Note: the PDK is modified. The flow below ran on IHP SG13G2 with a modified .lib file, in which the cells' delays, pin capacitances and power were randomly rescaled. The results are therefore not those of the original IHP SG13G2. The other PDK files (.lef, .gds, wire RC) are unchanged.

<file path="src/rtl/alu_pkg.sv">
// rtl/alu_pkg.sv - shared opcode, flag and state types for the sequential ALU
package alu_pkg;

  typedef enum logic [3:0] {
    OP_ADD = 4'h0,
    OP_SUB = 4'h1,
    OP_AND = 4'h2,
    OP_OR  = 4'h3,
    OP_XOR = 4'h4,
    OP_NOT = 4'h5,
    OP_LD  = 4'h6,
    OP_ST  = 4'h7,
    OP_ADC = 4'h8,
    OP_SBC = 4'h9,
    OP_SHL = 4'hA,
    OP_SHR = 4'hB,
    OP_ROL = 4'hC,
    OP_ROR = 4'hD,
    OP_MUL = 4'hE,
    OP_RSV = 4'hF
  } op_e;

  typedef struct packed {
    logic v;
    logic n;
    logic z;
    logic c;
  } flags_t;

  typedef enum logic [1:0] {
    IDLE,
    BUSY,
    DONE
  } state_e;

endpackage

</file>
<file path="src/rtl/alu_core.sv">
// rtl/alu_core.sv - combinational single-cycle datapath (every op except MUL)
module alu_core
  import alu_pkg::*;
#(
  parameter int SIZE = 8
) (
  input  logic [3:0]      op,
  input  logic [SIZE-1:0] l,
  input  logic [SIZE-1:0] r,
  input  logic [3:0]      flags_in,
  output logic [SIZE-1:0] result,
  output logic [3:0]      flags_next,
  output logic            err
);

  localparam int MSB = SIZE - 1;

  flags_t          fin;
  flags_t          fo;
  logic [SIZE-1:0] res;
  logic [SIZE:0]   ext;

  assign fin = flags_t'(flags_in);

  always_comb begin
    fo   = fin;
    fo.v = 1'b0;
    res  = '0;
    ext  = '0;
    err  = 1'b0;
    case (op_e'(op))
      OP_ADD, OP_ADC: begin
        ext  = {1'b0, l} + {1'b0, r} +
               {{SIZE{1'b0}}, (op_e'(op) == OP_ADC) ? fin.c : 1'b0};
        res  = ext[MSB:0];
        fo.c = ext[SIZE];
        fo.v = (l[MSB] == r[MSB]) && (res[MSB] != l[MSB]);
      end
      // Carry on subtract means "no borrow", so SBC subtracts the inverted carry.
      OP_SUB, OP_SBC: begin
        ext  = {1'b0, l} - {1'b0, r} -
               {{SIZE{1'b0}}, (op_e'(op) == OP_SBC) ? ~fin.c : 1'b0};
        res  = ext[MSB:0];
        fo.c = ~ext[SIZE];
        fo.v = (l[MSB] != r[MSB]) && (res[MSB] != l[MSB]);
      end
      OP_AND: res = l & r;
      OP_OR:  res = l | r;
      OP_XOR: res = l ^ r;
      OP_NOT: res = ~l;
      OP_LD:  res = r;
      OP_ST:  res = l;
      OP_SHL: begin
        res  = {l[MSB-1:0], 1'b0};
        fo.c = l[MSB];
      end
      OP_SHR: begin
        res  = {1'b0, l[MSB:1]};
        fo.c = l[0];
      end
      OP_ROL: begin
        res  = {l[MSB-1:0], fin.c};
        fo.c = l[MSB];
      end
      OP_ROR: begin
        res  = {fin.c, l[MSB:1]};
        fo.c = l[0];
      end
      default: begin
        fo  = fin;
        err = 1'b1;
      end
    endcase
    if (!err) begin
      fo.z = (res == '0);
      fo.n = res[MSB];
    end
  end

  assign result     = res;
  assign flags_next = fo;

endmodule

</file>
<file path="src/rtl/alu_seq.sv">
// rtl/alu_seq.sv - handshaked ALU with persistent flags and iterative shift-add MUL
module alu_seq
  import alu_pkg::*;
#(
  parameter int SIZE = 8
) (
  input  logic            CLK,
  input  logic            RST,
  input  logic            CE,
  input  logic            in_valid,
  output logic            in_ready,
  input  logic [3:0]      op_code,
  input  logic [SIZE-1:0] left_operand,
  input  logic [SIZE-1:0] right_operand,
  output logic            out_valid,
  input  logic            out_ready,
  output logic [SIZE-1:0] op_out,
  output logic [SIZE-1:0] op_out_hi,
  output logic [3:0]      flags,
  output logic            op_err
);

  localparam int CW = $clog2(SIZE);

  state_e            state;
  logic [2*SIZE-1:0] acc;
  logic [SIZE-1:0]   mcand;
  logic [SIZE-1:0]   mplier;
  logic [CW-1:0]     cnt;

  logic [SIZE-1:0]   core_res;
  logic [3:0]        core_flags;
  logic              core_err;
  logic              accept;
  logic              is_mul;
  logic [SIZE:0]     step_sum;
  logic [2*SIZE-1:0] acc_next;
  flags_t            mul_flags;

  alu_core #(.SIZE(SIZE)) u_core (
    .op         (op_code),
    .l          (left_operand),
    .r          (right_operand),
    .flags_in   (flags),
    .result     (core_res),
    .flags_next (core_flags),
    .err        (core_err)
  );

  assign in_ready = CE && ((state == IDLE) || ((state == DONE) && out_ready));
  assign accept   = in_valid && in_ready;
  assign is_mul   = (op_e'(op_code) == OP_MUL);

  // One multiplier bit per step: add the multiplicand into the high half, then shift right.
  assign step_sum = {1'b0, acc[2*SIZE-1:SIZE]} + {1'b0, (mplier[0] ? mcand : {SIZE{1'b0}})};
  assign acc_next = {step_sum, acc[SIZE-1:1]};

  assign mul_flags.v = 1'b0;
  assign mul_flags.n = acc_next[SIZE-1];
  assign mul_flags.z = (acc_next[SIZE-1:0] == '0);
  assign mul_flags.c = |acc_next[2*SIZE-1:SIZE];

  always_ff @(posedge CLK or posedge RST) begin
    if (RST) begin
      state     <= IDLE;
      acc       <= '0;
      mcand     <= '0;
      mplier    <= '0;
      cnt       <= '0;
      op_out    <= '0;
      op_out_hi <= '0;
      flags     <= '0;
      out_valid <= 1'b0;
      op_err    <= 1'b0;
    end else if (CE) begin
      case (state)
        IDLE, DONE: begin
          if (accept && is_mul) begin
            state     <= BUSY;
            acc       <= '0;
            mcand     <= left_operand;
            mplier    <= right_operand;
            cnt       <= CW'(SIZE - 1);
            out_valid <= 1'b0;
          end else if (accept) begin
            state     <= DONE;
            op_out    <= core_res;
            op_out_hi <= '0;
            flags     <= core_flags;
            op_err    <= core_err;
            out_valid <= 1'b1;
          end else if (state == DONE && out_ready) begin
            state     <= IDLE;
            out_valid <= 1'b0;
          end
        end
        BUSY: begin
          acc    <= acc_next;
          mplier <= {1'b0, mplier[SIZE-1:1]};
          if (cnt == '0) begin
            state     <= DONE;
            op_out    <= acc_next[SIZE-1:0];
            op_out_hi <= acc_next[2*SIZE-1:SIZE];
            flags     <= mul_flags;
            op_err    <= 1'b0;
            out_valid <= 1'b1;
          end else begin
            cnt <= cnt - 1'b1;
          end
        end
        default: state <= IDLE;
      endcase
    end
  end

endmodule

</file>
<file path="config.mk">
export PLATFORM = ihp-sg13g2
export DESIGN_NAME = alu_seq
export DESIGN_NICKNAME = d
export VERILOG_FILES = /design/src/rtl/alu_pkg.sv /design/src/rtl/alu_core.sv /design/src/rtl/alu_seq.sv
export SDC_FILE = /design/constraint.sdc
export NUM_CORES = 1
export LEC_CHECK = 0
export BUFFER_PORTS_ARGS = -buffer_cell sg13g2_buf_1
export CAP_MARGIN = 20
export CORE_UTILIZATION = 66
export DETAILED_ROUTE_END_ITERATION = 10
export HOLD_SLACK_MARGIN = 0.12
export LIB_FILES = /design/modified/sg13g2_stdcell_typ_1p20V_25C.lib
export PLACE_DENSITY = 0.95
export SETUP_SLACK_MARGIN = 0.4
export SLEW_MARGIN = 20
export SYNTH_ARGS = -nofsm -noshare
export SYNTH_HDL_FRONTEND = slang
export SYNTH_SLANG_ARGS = --single-unit
</file>
<file path="constraint.sdc">
create_clock -name CLK -period 1.49 [get_ports CLK]
set_input_delay 0 -clock CLK [delete_from_list [all_inputs] [get_ports CLK]]
set_output_delay 0 -clock CLK [all_outputs]
set_load 0.01 [all_outputs]
</file>
<file path="ihp-sg13g2_excerpts/config.mk">
# Excerpt of ihp-sg13g2/config.mk
# A value set with ?= is a default, which the design's own settings replace.
export DONT_USE_CELLS += \
sg13g2_lgcp_1 \
sg13g2_sighold \
sg13g2_slgcp_1 \
sg13g2_dfrbp_2
export CORE_MARGIN ?= 17.5
export PLACE_DENSITY ?= 0.65
export MIN_ROUTING_LAYER    ?= Metal2
export MAX_ROUTING_LAYER    ?= Metal5
</file>
<file path="ihp-sg13g2_excerpts/tech.lef">
# Excerpt of ihp-sg13g2/lef/sg13g2_tech.lef
LAYER Metal2
  TYPE ROUTING ;
  DIRECTION VERTICAL ;
  PITCH 0.48 ;
  WIDTH 0.20 ;
END Metal2
LAYER Metal3
  TYPE ROUTING ;
  DIRECTION HORIZONTAL ;
  PITCH 0.42 ;
  WIDTH 0.20 ;
END Metal3
LAYER Metal4
  TYPE ROUTING ;
  DIRECTION VERTICAL ;
  PITCH 0.48 ;
  WIDTH 0.20 ;
END Metal4
LAYER Metal5
  TYPE ROUTING ;
  DIRECTION HORIZONTAL ;
  PITCH 0.42 ;
  WIDTH 0.20 ;
END Metal5
# Excerpt of ihp-sg13g2/lef/sg13g2_stdcell.lef
SITE CoreSite
  CLASS CORE ;
  SIZE 0.48 BY 3.78 ;
END CoreSite
</file>
<file path="ihp-sg13g2_excerpts/setRC.tcl">
# Excerpt of ihp-sg13g2/setRC.tcl
# Resistance in kohm and capacitance in pF, per um of wire. Final timing uses extracted values instead.
set_layer_rc -layer Metal2 -resistance 2.53519E-03 -capacitance 1.69121E-04
set_layer_rc -layer Metal3 -resistance 1.54329E-03 -capacitance 1.82832E-04
set_layer_rc -layer Metal4 -resistance 6.31424E-04 -capacitance 1.66454E-04
set_layer_rc -layer Metal5 -resistance 6.84051E-04 -capacitance 8.57431E-05
set_wire_rc -signal -resistance 2.07259E-03 -capacitance 1.73072E-04
set_wire_rc -clock -resistance 2.48603E-03 -capacitance 1.44812E-04
</file>
<file path="ihp-sg13g2_excerpts/modified/cells.lib">
/* modified .lib (not the original values) */
/* An excerpt, not the whole library; the values are the modified ones that the flow read. Cells:
   for some kinds of gate, the type with the most total area after synthesis of the first run. It
   also covers part of the worst setup path after layout of the first run. Delay tables are given
   for some arcs of that path, cut to the rows and columns near its slews and loads. Of an arc's
   conditions, only those that set its delay on the path are kept. The other tables are samples, cut
   to their first index points. Everything else is left out. */
/* /design/modified/sg13g2_stdcell_typ_1p20V_25C.lib (modified) */
library (sg13g2_stdcell_typ_1p20V_25C) {
  delay_model : table_lookup;
  capacitive_load_unit (1,pf);
  leakage_power_unit : "1pW";
  time_unit : "1ns";
  voltage_unit : "1V";
  nom_voltage : 1.2;
  power_lut_template (POWER_7x7ds1) {
    variable_1 : input_transition_time;
    variable_2 : total_output_net_capacitance;
  }
  lu_table_template (TIMING_DELAY_7x7ds1) {
    variable_1 : input_net_transition;
    variable_2 : total_output_net_capacitance;
  }
  power_lut_template (passive_POWER_7x1ds1) {
    variable_1 : input_transition_time;
  }
  cell (sg13g2_a21o_1) {
    area : 12.7008;
    pin (X) {
      direction : "output";
      function : "((A1*A2)+B1)";
      timing () {
        related_pin : "A2";
        timing_sense : positive_unate;
        timing_type : combinational;
        when : "!B1";
        cell_rise (TIMING_DELAY_7x7ds1) {
          index_1 ("0.0186, 0.0966");
          index_2 ("0.001, 0.0234");
          values ( \
            "0.0474269, 0.0869557", \
            "0.0660302, 0.105796" \
          );
        }
      }
    }
    pin (A1) {
      direction : "input";
      capacitance : 0.00228277;
    }
    pin (A2) {
      direction : "input";
      capacitance : 0.00235817;
    }
    pin (B1) {
      direction : "input";
      capacitance : 0.00221057;
    }
  }
  cell (sg13g2_a21oi_1) {
    area : 9.072;
    cell_leakage_power : 82.4234;
    pin (Y) {
      direction : "output";
      function : "!((A1*A2)+B1)";
    }
    pin (A1) {
      direction : "input";
      capacitance : 0.00253169;
    }
    pin (A2) {
      direction : "input";
      capacitance : 0.00256157;
    }
    pin (B1) {
      direction : "input";
      capacitance : 0.00241776;
    }
  }
  cell (sg13g2_and2_1) {
    area : 9.072;
    cell_leakage_power : 100.455;
    pin (X) {
      direction : "output";
      function : "(A*B)";
    }
    pin (A) {
      direction : "input";
      capacitance : 0.00185607;
    }
    pin (B) {
      direction : "input";
      capacitance : 0.00185137;
    }
  }
  cell (sg13g2_and4_1) {
    area : 14.5152;
    pin (X) {
      direction : "output";
      function : "(A*B*C*D)";
      timing () {
        related_pin : "D";
        timing_sense : positive_unate;
        timing_type : combinational;
        cell_rise (TIMING_DELAY_7x7ds1) {
          index_1 ("0.0186, 0.0966");
          index_2 ("0.001, 0.0234");
          values ( \
            "0.115925, 0.184687", \
            "0.139124, 0.208204" \
          );
        }
      }
    }
    pin (A) {
      direction : "input";
      capacitance : 0.00172993;
    }
    pin (B) {
      direction : "input";
      capacitance : 0.00182193;
    }
    pin (C) {
      direction : "input";
      capacitance : 0.00181857;
    }
    pin (D) {
      direction : "input";
      capacitance : 0.00182438;
    }
  }
  cell (sg13g2_buf_1) {
    area : 7.2576;
    cell_leakage_power : 67.2934;
    pin (X) {
      direction : "output";
      function : "A";
      timing () {
        related_pin : "A";
        timing_sense : positive_unate;
        timing_type : combinational;
        cell_rise (TIMING_DELAY_7x7ds1) {
          index_1 ("0.0186, 0.0966");
          index_2 ("0.001, 0.0234");
          values ( \
            "0.0387667, 0.0899457", \
            "0.06472, 0.116398" \
          );
        }
      }
    }
    pin (A) {
      direction : "input";
      capacitance : 0.00190125;
    }
  }
  cell (sg13g2_dfrbpq_1) {
    area : 48.9888;
    cell_leakage_power : 209.312;
    pin (Q) {
      direction : "output";
      function : "IQ";
    }
    pin (CLK) {
      direction : "input";
      capacitance : 0.00232653;
      internal_power () {
        rise_power (passive_POWER_7x1ds1) {
          index_1 ("0.0186, 0.0966, 0.174");
          values ( \
            "0.0209889, 0.0202549, 0.0203051" \
          );
        }
      }
    }
    pin (D) {
      direction : "input";
      capacitance : 0.00119248;
    }
    pin (RESET_B) {
      direction : "input";
      capacitance : 0.00427279;
    }
    ff (IQ,IQN) {
      clear : "RESET_B'";
      clocked_on : "CLK";
      next_state : "D";
    }
  }
  cell (sg13g2_dfrbpq_2) {
    area : 50.8032;
    pin (Q) {
      direction : "output";
      function : "IQ";
      timing () {
        related_pin : "CLK";
        timing_sense : non_unate;
        timing_type : rising_edge;
        cell_fall (TIMING_DELAY_7x7ds1) {
          index_1 ("0.0186, 0.0966, 0.174");
          index_2 ("0.001, 0.0468, 0.078");
          values ( \
            "0.121761, 0.167293, 0.192886", \
            "0.149192, 0.194672, 0.220293", \
            "0.167672, 0.213148, 0.238772" \
          );
        }
      }
    }
    pin (CLK) {
      direction : "input";
      capacitance : 0.00233441;
    }
    pin (D) {
      direction : "input";
      capacitance : 0.00119556;
    }
    pin (RESET_B) {
      direction : "input";
      capacitance : 0.0043098;
    }
    ff (IQ,IQN) {
      clear : "RESET_B'";
      clocked_on : "CLK";
      next_state : "D";
    }
  }
  cell (sg13g2_inv_1) {
    area : 5.4432;
    cell_leakage_power : 34.6518;
    pin (Y) {
      direction : "output";
      function : "!(A)";
      timing () {
        related_pin : "A";
        timing_sense : negative_unate;
        timing_type : combinational;
        cell_rise (TIMING_DELAY_7x7ds1) {
          index_1 ("0.0186, 0.0966");
          index_2 ("0.001, 0.0234, 0.039");
          values ( \
            "0.0135727, 0.056032, 0.0845704", \
            "0.02629, 0.0840701, 0.113746" \
          );
        }
      }
    }
    pin (A) {
      direction : "input";
      capacitance : 0.00229396;
    }
  }
  cell (sg13g2_mux2_1) {
    area : 18.144;
    cell_leakage_power : 133.023;
    pin (X) {
      direction : "output";
      function : "(!S*A0)+(S*A1)";
      timing () {
        related_pin : "A0";
        timing_sense : positive_unate;
        timing_type : combinational;
        cell_rise (TIMING_DELAY_7x7ds1) {
          index_1 ("0.0186, 0.0966");
          index_2 ("0.001, 0.0234, 0.039");
          values ( \
            "0.0474351, 0.0898365, 0.116489", \
            "0.068758, 0.111359, 0.138069" \
          );
        }
      }
      internal_power () {
        related_pin : "S";
        rise_power (POWER_7x7ds1) {
          index_1 ("0.0186, 0.0966, 0.174");
          index_2 ("0.001, 0.0234, 0.039");
          values ( \
            "0.0127982, 0.0133349, 0.0133737", \
            "0.0126695, 0.0131789, 0.0132612", \
            "0.0126255, 0.0130351, 0.0131219" \
          );
        }
      }
    }
    pin (A0) {
      direction : "input";
      capacitance : 0.00269713;
    }
    pin (A1) {
      direction : "input";
      capacitance : 0.00279807;
    }
    pin (S) {
      direction : "input";
      capacitance : 0.0048988;
    }
  }
  cell (sg13g2_nand2_1) {
    area : 7.2576;
    cell_leakage_power : 56.0595;
    pin (Y) {
      direction : "output";
      function : "!(A*B)";
    }
    pin (A) {
      direction : "input";
      capacitance : 0.0023376;
    }
    pin (B) {
      direction : "input";
      capacitance : 0.00241228;
    }
  }
  cell (sg13g2_nand4_1) {
    area : 10.8864;
    pin (Y) {
      direction : "output";
      function : "!(A*B*C*D)";
      timing () {
        related_pin : "C";
        timing_sense : negative_unate;
        timing_type : combinational;
        cell_fall (TIMING_DELAY_7x7ds1) {
          index_1 ("0.0186, 0.0966");
          index_2 ("0.001, 0.0234, 0.039");
          values ( \
            "0.0514733, 0.167124, 0.246754", \
            "0.068146, 0.186616, 0.266517" \
          );
        }
      }
    }
    pin (A) {
      direction : "input";
      capacitance : 0.00232553;
    }
    pin (B) {
      direction : "input";
      capacitance : 0.00243838;
    }
    pin (C) {
      direction : "input";
      capacitance : 0.00245355;
    }
    pin (D) {
      direction : "input";
      capacitance : 0.00242947;
    }
  }
  cell (sg13g2_nor2_1) {
    area : 7.2576;
    cell_leakage_power : 39.8033;
    pin (Y) {
      direction : "output";
      function : "!(A+B)";
    }
    pin (A) {
      direction : "input";
      capacitance : 0.00231092;
    }
    pin (B) {
      direction : "input";
      capacitance : 0.00221849;
    }
  }
  cell (sg13g2_nor4_1) {
    area : 10.8864;
    pin (Y) {
      direction : "output";
      function : "!(A+B+C+D)";
      timing () {
        related_pin : "B";
        timing_sense : negative_unate;
        timing_type : combinational;
        cell_fall (TIMING_DELAY_7x7ds1) {
          index_1 ("0.0966, 0.174, 0.3294, 0.6408");
          index_2 ("0.001, 0.0234");
          values ( \
            "0.0546905, 0.113771", \
            "0.0716863, 0.14592", \
            "0.0949892, 0.195066", \
            "0.125999, 0.266826" \
          );
        }
      }
    }
    pin (A) {
      direction : "input";
      capacitance : 0.00226993;
    }
    pin (B) {
      direction : "input";
      capacitance : 0.00228228;
    }
    pin (C) {
      direction : "input";
      capacitance : 0.00225897;
    }
    pin (D) {
      direction : "input";
      capacitance : 0.00215277;
    }
  }
  cell (sg13g2_o21ai_1) {
    area : 9.072;
    cell_leakage_power : 53.1888;
    pin (Y) {
      direction : "output";
      function : "!((A1+A2)*B1)";
      timing () {
        related_pin : "A1";
        timing_sense : negative_unate;
        timing_type : combinational;
        cell_rise (TIMING_DELAY_7x7ds1) {
          index_1 ("0.0186, 0.0966, 0.174");
          index_2 ("0.001, 0.0234, 0.039");
          values ( \
            "0.035426, 0.118522, 0.175422", \
            "0.0505346, 0.135697, 0.192746", \
            "0.0603585, 0.150395, 0.207653" \
          );
        }
      }
      internal_power () {
        related_pin : "B1";
        rise_power (POWER_7x7ds1) {
          index_1 ("0.0186, 0.0966");
          index_2 ("0.001, 0.0234, 0.039");
          values ( \
            "0.00264099, 0.00344187, 0.00342998", \
            "0.00240182, 0.0030738, 0.00313457" \
          );
        }
      }
    }
    pin (A1) {
      direction : "input";
      capacitance : 0.00323669;
    }
    pin (A2) {
      direction : "input";
      capacitance : 0.00320698;
    }
    pin (B1) {
      direction : "input";
      capacitance : 0.00308124;
    }
  }
  cell (sg13g2_or2_1) {
    area : 9.072;
    cell_leakage_power : 78.1286;
    pin (X) {
      direction : "output";
      function : "(A+B)";
      timing () {
        related_pin : "A";
        timing_sense : positive_unate;
        timing_type : combinational;
        cell_rise (TIMING_DELAY_7x7ds1) {
          index_1 ("0.0186, 0.0966");
          index_2 ("0.001, 0.0234");
          values ( \
            "0.030438, 0.0660641", \
            "0.0505064, 0.0864151" \
          );
        }
      }
    }
    pin (A) {
      direction : "input";
      capacitance : 0.00209844;
    }
    pin (B) {
      direction : "input";
      capacitance : 0.00195255;
    }
  }
  cell (sg13g2_xnor2_1) {
    area : 14.5152;
    cell_leakage_power : 140.232;
    pin (Y) {
      direction : "output";
      function : "!(A^B)";
      timing () {
        related_pin : "A";
        timing_sense : non_unate;
        timing_type : combinational;
        cell_rise (TIMING_DELAY_7x7ds1) {
          index_1 ("0.0186, 0.0966");
          index_2 ("0.001, 0.0234");
          values ( \
            "0.0522203, 0.178958", \
            "0.0786603, 0.20984" \
          );
        }
      }
    }
    pin (A) {
      direction : "input";
      capacitance : 0.00399147;
    }
    pin (B) {
      direction : "input";
      capacitance : 0.0036127;
    }
  }
}
</file>
(results with the modified .lib)
Use of the excerpt's cells after synthesis of the first run
{"cell": "dfrbpq_1", "count": 58, "area_um2": 2841.4}
{"cell": "o21ai_1", "count": 91, "area_um2": 825.6}
{"cell": "mux2_1", "count": 36, "area_um2": 653.2}
{"cell": "nand2_1", "count": 81, "area_um2": 587.9}
{"cell": "nor2_1", "count": 69, "area_um2": 500.8}
{"cell": "buf_1", "count": 54, "area_um2": 391.9}
{"cell": "a21oi_1", "count": 38, "area_um2": 344.7}
{"cell": "a21o_1", "count": 25, "area_um2": 317.5}
{"cell": "xnor2_1", "count": 17, "area_um2": 246.8}
{"cell": "and2_1", "count": 21, "area_um2": 190.5}
{"cell": "nand4_1", "count": 17, "area_um2": 185.1}
{"cell": "inv_1", "count": 26, "area_um2": 141.5}
{"cell": "nor4_1", "count": 8, "area_um2": 87.1}
{"cell": "or2_1", "count": 8, "area_um2": 72.6}
{"cell": "and4_1", "count": 4, "area_um2": 58.1}
{"cell": "types not in the excerpt (17)", "count": 150, "area_um2": 1672.4}
{"cell": "all cells", "count": 703, "area_um2": 9116.9}

Slew, load and delay along the final worst setup path of the first run
Extracted parasitics: loads include the wires, and delays are computed at the effective capacitance, not at the whole load.
{"block": "layout_launch", "kind": "flip-flop to flip-flop", "launch_clock_arrival_ns": 0.2293}
{"cell": "dfrbpq_2", "pins": "CLK -> Q", "edge_in_out": "rise -> fall", "input_wire_delay_ns": 0.0000, "input_slew_ns": 0.0224, "load_pF": 0.0434, "cell_delay_ns": 0.1645}
{"cell": "nor4_2", "pins": "D -> Y", "edge_in_out": "fall -> rise", "input_wire_delay_ns": 0.0012, "input_slew_ns": 0.0581, "load_pF": 0.0226, "cell_delay_ns": 0.1788}
{"cell": "nor4_1", "pins": "B -> Y", "edge_in_out": "rise -> fall", "input_wire_delay_ns": 0.0002, "input_slew_ns": 0.2095, "load_pF": 0.0039, "cell_delay_ns": 0.0873}
{"cell": "nor3_1", "pins": "A -> Y", "edge_in_out": "fall -> rise", "input_wire_delay_ns": 0.0000, "input_slew_ns": 0.0580, "load_pF": 0.0110, "cell_delay_ns": 0.1556}
{"cell": "nand3b_1", "pins": "A_N -> Y", "edge_in_out": "rise -> rise", "input_wire_delay_ns": 0.0002, "input_slew_ns": 0.1487, "load_pF": 0.0035, "cell_delay_ns": 0.0714}
{"cell": "nand4_1", "pins": "C -> Y", "edge_in_out": "rise -> fall", "input_wire_delay_ns": 0.0000, "input_slew_ns": 0.0264, "load_pF": 0.0119, "cell_delay_ns": 0.1097}
{"cell": "nor2_1", "pins": "B -> Y", "edge_in_out": "fall -> rise", "input_wire_delay_ns": 0.0002, "input_slew_ns": 0.1078, "load_pF": 0.0028, "cell_delay_ns": 0.0629}
{"cell": "and4_1", "pins": "D -> X", "edge_in_out": "rise -> rise", "input_wire_delay_ns": 0.0000, "input_slew_ns": 0.0509, "load_pF": 0.0041, "cell_delay_ns": 0.1351}
{"cell": "a21o_1", "pins": "A2 -> X", "edge_in_out": "rise -> rise", "input_wire_delay_ns": 0.0000, "input_slew_ns": 0.0366, "load_pF": 0.0020, "cell_delay_ns": 0.0534}
{"block": "layout_path_end", "t_arrival_ns": 1.2499, "t_required_ns": 1.6389, "path_slack_ns": 0.3890}

(results with the modified .lib)
==> flow_metrics.tcl, run 1 <==
set metrics [dict create \
    max-clock-path-buffers 2 \
    end_kind "flop" \
    grt_use_metal2_pct 32.54 \
    setup_slack_ps 389.0 \
    clkPwrFrac_pct 16.6 \
    syn_nets 728 \
    cts.clk_slew.worst_paths_ps 20 \
    r2r_slack_ps 390 \
    core_area_um2 13280 \
    nets 823 \
    clockRootBuffer "buf_4" \
    use_metal4_pct 1.177 \
    antenna_found_initial 0 \
    final-hold-violation-count 0 \
    violations "fanout limit" \
    wire_per_inst_um 26.58 \
    power.net_switching_mw 1.350 \
    die-area_um2 23270 \
    clock_sinks 58 \
    drv_fanout 1 \
    avgViaCountPerCell 7.086 \
    leakage_nw 152.6 \
    endpoint "flags[1]" \
    switching_share_pct 17.01 \
    diodes 0 \
    synth-seq-area-share_pct 31.17 \
    holdCritPathClass "in2reg" \
    cp-start-kind "flop" \
    vdd_drop_max_mv 17.67 \
    synthTopCellsByCount "o21ai_1, nand2_1, nor2_1, dfrbpq_1, buf_1" \
    first_global_vias 5187 \
    ys_ff_latch 58 \
    ys_types 32 \
    timing.rr.start "flags[0]" \
    r2r-end "flags[1]" \
    cp.required_ps 1640 \
    numCtsBuffers 17 \
    worst_pin_slew_ps 281.5 \
    yosysMostFrequentCell "o21ai_1" \
    postRouteAntennaNets 0 \
    wl_metal3_mm 8.752 \
    syn_to_final_growth_pct 12.90 \
    tns_ps 0 \
    grt_usage_pct 12.17 \
    clock-skew-final_ps 3.539 \
    grt_util_metal3_pct 17.05 \
    min_path_cells 7 \
    grt-ovfl-total 0 \
    dr.pass1.iters 5 \
    port-buffer-count 47 \
    syn_avg_cell_area_um2 12.97 \
    pwr-share-seq_pct 64.2 \
    cp_max_fo 8 \
    drcViolationCount 0 \
    slew_viol_final 0 \
    tritoncts "done" \
    setup_viol 0 \
    wl_mm 21.32 \
    grt_pass1_wl_mm 33.50 \
    finalPower_mw 7.936 \
    yosys-top-cells-area "dfrbpq_1, o21ai_1, mux2_1" \
    finalCritPeriodShare_pct 73.89 \
    combinationalPowerShare_pct 19.3 \
    rsz0062_at_grt "true" \
    dr_total_vias 5683 \
    layout-drive-gt1-share_pct 5.237 \
    worstSetupPathType "reg2reg" \
    htree_levels 4 \
    netlist_area_um2 9117 \
    status "finished with violations" \
    gp_congestion 0.5227 \
    yosys_warnings 1 \
    synth_top_area_cell "dfrbpq_1" \
    grt.busiest_layer "Metal2" \
    synth_flop_cell "dfrbpq_1" \
    wl_metal4_mm 2.645 \
    clk_latency_ps 230 \
    post-route-min-period_ps 1101 \
    tap_cells 0 \
    reg2reg_depth 8 \
    grt_start_max_net_pins 17 \
    syn_inst 703 \
    dp_hpwl_mm 15.70 \
    critPathLaunch "flags[0]" \
    maxSlewHeadroom_pct 88.77 \
    power_density_nw_per_um2 771.0 \
    drv_cap 0 \
    die_w_um 152.5 \
    fmax_mhz 908.3 \
    wirelength_metal2_mm 9.898 \
    ios 48 \
    synth_top_area_share_pct 31.17 \
    die_h_um 152.5 \
    crit_arrival_ps 1250 \
    p_int_mw 6.587 \
    rows 30 \
    start_util_pct 68.65 \
    pre_cts_slack_ps 245.2 \
    drtIter0Drc 605 \
]
## final cells by class
cell class / count / area [um2]
sequential: 58 / 2843
multi-input combinational: 551 / 5619
fill: 528 / 2988
timing repair buffer: 143 / 1257
clock inverter: 6 / 32.66
inverter: 27 / 148.8
clock buffer: 17 / 391.9
## power by group through the flow
stage               sequential (mW)  combinational, mW  clock (mW)
global route                   5.11               1.66        1.39
CTS                            5.08               1.48        1.32
global placement               5.08               1.35           0
detailed placement             5.09               1.42           0
finish                         5.09               1.53        1.31
floorplan                      5.03               1.11           0
## worst min path at each step
stage | start | endpoint | slack [ps]
after detailed placement | mplier[2] | mplier[2] | 180
after global routing | right_operand[0] | op_out[0] | 180
after global placement | out_ready | state[1] | 170
after floorplan | out_ready | in_ready | 70
after CTS | left_operand[1] | op_out[2] | 160
final | left_operand[1] | op_out[2] | 180
## logic make-up after synthesis
logic type / Yosys count / synth area share (%)
buffers and inverters: 94 / 7.722
AO/OA/AOI/OAI: 177 / 19.46
flip-flops: 58 / 31.17
multiplexers: 36 / 7.165
AND/OR/NAND/NOR: 312 / 30.35
XOR/XNOR: 26 / 4.140
## per-stage QoR
step	util [%]	hold slack, ps	cell area, um2	std cells
5_1_grt	77.50	183.2	10290	802
3_3_place_gp	70.61	172.5	9379	748
3_5_place_dp	70.61	180.3	9379	748
6_report	77.50	178.8	10290	802
4_1_cts	76.86	159.9	10210	796
2_1_floorplan	-	70.58	9117	703
## critical path, cell delays in order, from the launching register on
cell and delay, ps:
dfrbpq_2 160, nor4_2 180, nor4_1 90, nor3_1 160
nand3b_1 70, nand4_1 110, nor2_1 60, and4_1 140
a21o_1 50
## cell usage in the layout, fill, tap and decap left out, types with 9 or more instances in the layout
master	instances
buf_1	113
o21ai_1	91
nand2_1	81
nor2_1	66
dfrbpq_1	57
a21oi_1	38
mux2_1	36
inv_1	32
nand3_1	25
a21o_1	25
nand2b_1	22
nor3_1	22
dlygate4sd3_1	22
and2_1	21
xnor2_1	17
nand4_1	17
buf_8	16
a22oi_1	13
a221oi_1	10
xor2_1	9
## registers in the layout (all words and copies together), names as in the netlist
signal	flops
op_out_hi	8
state	2
flags	4
out_valid	1
op_err	1
op_out	8
acc	15
mplier	8
mcand	8
cnt	3
## repair_timing
action                                  4_1_cts  5_1_grt
hold endpoints to repair                     42        0
hold buffers                                 22        0
gates resized for setup                       4       10
pin swaps                                     5        3
gates cloned                                  0        0
setup buffers                                 3        6
endpoints found under the setup margin        7       13
## metal layers
metal | vias to the layer above | share of wire [%]
Metal5 | - | 0.11
Metal2 | 2552 | 46
Metal4 | 8 | 12
Metal3 | 457 | 41
Metal1 | 2666 | -
(Power assumes the default switching activity.)
==> inputs of run 2 (changes only) <==
--- a/config.mk
+++ b/config.mk
@@ -7,11 +7,11 @@
 export LEC_CHECK = 0
 export BUFFER_PORTS_ARGS = -buffer_cell sg13g2_buf_1
 export CAP_MARGIN = 20
-export CORE_UTILIZATION = 66
+export CORE_UTILIZATION = 56
 export DETAILED_ROUTE_END_ITERATION = 10
 export HOLD_SLACK_MARGIN = 0.12
 export LIB_FILES = /design/modified/sg13g2_stdcell_typ_1p20V_25C.lib
-export PLACE_DENSITY = 0.95
+export PLACE_DENSITY = 0.87
 export SETUP_SLACK_MARGIN = 0.4
 export SLEW_MARGIN = 20
 export SYNTH_ARGS = -nofsm -noshare
==> constraint.sdc (replaced) <==
create_clock -name CLK -period 1 [get_ports CLK]
set_input_delay 0 -clock CLK [delete_from_list [all_inputs] [get_ports CLK]]
set_output_delay 0 -clock CLK [all_outputs]
set_load 0.01 [all_outputs]
(results with the modified .lib)
==> run 2 against run 1 <==
  * The flow finishes with violations (hold timing, fanout limit, setup timing)
  * Clock skew grew 5.0 ps
  * Routed wire length is 40% higher
  * Critical endpoint is now flags[2]
  * Clock-buffer cell count grew 9
  * Core utilization shrank 2.0 points
  * Largest cell class unchanged
  * Clock power increased by 66%
==> flow_metrics.tcl, run 2 (same netlist as run 1, synthesis figures left out) <==
set metrics [dict create \
    cp-start-kind "flop" \
    reg2reg_depth 11 \
    wl_mm 29.83 \
    final-hold-violation-count 1 \
    final_common_cell "buf_1" \
    nets 931 \
    status "finished with violations" \
    clock_sinks 58 \
    cp.required_ps 1150 \
    setup_viol 12 \
    diodes 0 \
    tap_cells 0 \
    first_global_vias 6000 \
    grt_pass1_wl_mm 41.49 \
    largest_reg_flops 15 \
    wire_per_inst_um 32.46 \
    dp_hpwl_mm 16.94 \
    antenna_found_initial 0 \
    slew_viol_final 0 \
    setup_slack_ps -99.24 \
    rows 33 \
    grt_start_max_net_pins 17 \
    power.net_switching_mw 2.455 \
    clockRootBuffer "buf_4" \
    grt-ovfl-total 0 \
    port-buffer-count 47 \
    leakage_nw 209.3 \
    hold_slack_ps -25.55 \
    die_h_um 162.6 \
    max-clock-path-buffers 2 \
    drcViolationCount 0 \
    rsz0062_at_grt "true" \
    maxSlewHeadroom_pct 85.78 \
    layout-drive-gt1-share_pct 16.43 \
    finalPower_mw 12.79 \
    violations "hold timing, fanout limit, setup timing" \
    postCtsHoldBufs 19 \
    worst_pin_slew_ps 356.6 \
    placed_cell_area_um2 10040 \
    die_w_um 162.6 \
    dr_total_vias 6878 \
    post-route-min-period_ps 1099 \
    min_path_cells 4 \
    regMostFlops "acc" \
    clkPwrFrac_pct 16.9 \
    combinationalPowerShare_pct 23.3 \
    die-area_um2 26440 \
    clock-skew-final_ps 8.556 \
    switching_share_pct 19.19 \
    drv_cap 0 \
    htree_levels 4 \
    numCtsBuffers 17 \
    cp_max_fo 5 \
    drv_fanout 1 \
    dr.pass1.iters 5 \
    drtIter0Drc 960 \
    pwr-share-seq_pct 59.8 \
    final_core_util_pct 75.47 \
    power_density_nw_per_um2 1068 \
    clk_latency_ps 240 \
    pre_cts_slack_ps -65.98 \
    r2r-end "flags[2]" \
    grt_usage_pct 13.80 \
    postRouteAntennaNets 0 \
    final_cell_area_um2 11980 \
    crit_arrival_ps 1250 \
    start_util_pct 57.46 \
    r2r_slack_ps -100 \
    avgViaCountPerCell 7.484 \
    hold_start "CE" \
    core_area_um2 15870 \
    end_kind "flop" \
    timing.rr.start "flags[0]" \
    worstSetupPathType "reg2reg" \
    cts.clk_slew.worst_paths_ps 20 \
    hold_end "out_valid" \
    vdd_drop_max_mv 11.09 \
    ios 48 \
    syn_to_final_growth_pct 31.34 \
    gp_congestion 0.4863 \
    holdCritPathClass "in2reg" \
    fmax_mhz 909.7 \
    finalCritPeriodShare_pct 109.9 \
    mostFrequentLayoutCells "buf_1, o21ai_1, nor2_1, nand2_1, dfrbpq_1" \
    p_int_mw 10.34 \
    tritoncts "done" \
]
[run 2: routing by layer]
layer / track usage [%] / routed length, um / vias up / part of all wire [%]
Metal1: - / - / 2905 / -
Metal2: 37.21 / 12890 / 3124 / 43
Metal3: 17.70 / 10650 / 805 / 36
Metal4: 2.949 / 6133 / 44 / 21
Metal5: 0 / 162 / - / 0.54
[run 2: metrics by stage]
| step | cells | TNS [ps] | hold slack [ps] |
|---|---|---|---|
| 4_1_cts | 892 | -19.13 | -56.52 |
| 3_3_place_gp | 814 | -19.70 | 166.8 |
| 5_1_grt | 919 | -1300 | -26.35 |
| 6_report | 919 | -620.8 | -25.55 |
| 3_5_place_dp | 814 | -120.2 | 169.8 |
| 2_1_floorplan | 703 | 0 | 58.55 |
[run 2: worst max-delay path, cell delays in order (launching register included)]
cell	delay (ps)
dfrbpq_2	150
nor4_2	30
buf_2	80
nor4_2	140
o21ai_1	70
buf_1	60
o21ai_1	100
mux2_1	120
a221oi_1	90
buf_2	80
a21oi_2	30
a21o_1	60
[run 2: worst max path at each step]
stage | slack, ps | cells past startpoint | startpoint | end
floorplan | 20 | 9 | flags[0] | flags[1]
global placement | -20 | 9 | flags[0] | flags[1]
detailed placement | -70 | 9 | flags[0] | flags[1]
CTS | -20 | 10 | flags[0] | flags[1]
global route | -160 | 11 | flags[0] | flags[2]
finish | -100 | 11 | flags[0] | flags[2]
[run 2: final cells by class]
type	count	area (um2)
repair buffers	251	2636
flip-flops and latches	58	2854
clock buffers	26	457.2
inverters	27	163.3
multi-input cells	551	5831
fillers	594	3892
clock inverters	6	32.66
[run 2: power by group through the flow]
stage	clock network, mW	logic (mW)	registers [mW]
after floorplan	0	1.79	7.51
after global placement	0	2.21	7.57
after detailed placement	0	2.30	7.60
after CTS	2.12	2.60	7.59
after global routing	2.27	3.18	7.69
final	2.17	2.98	7.65
[run 2: repair_timing]
action                                  in CTS  in global routing
setup buffers                               27                 27
endpoints found under the hold margin       44                  3
pin swaps                                   24                 30
resized for setup                           79                 39
endpoints found under the setup margin      57                 81
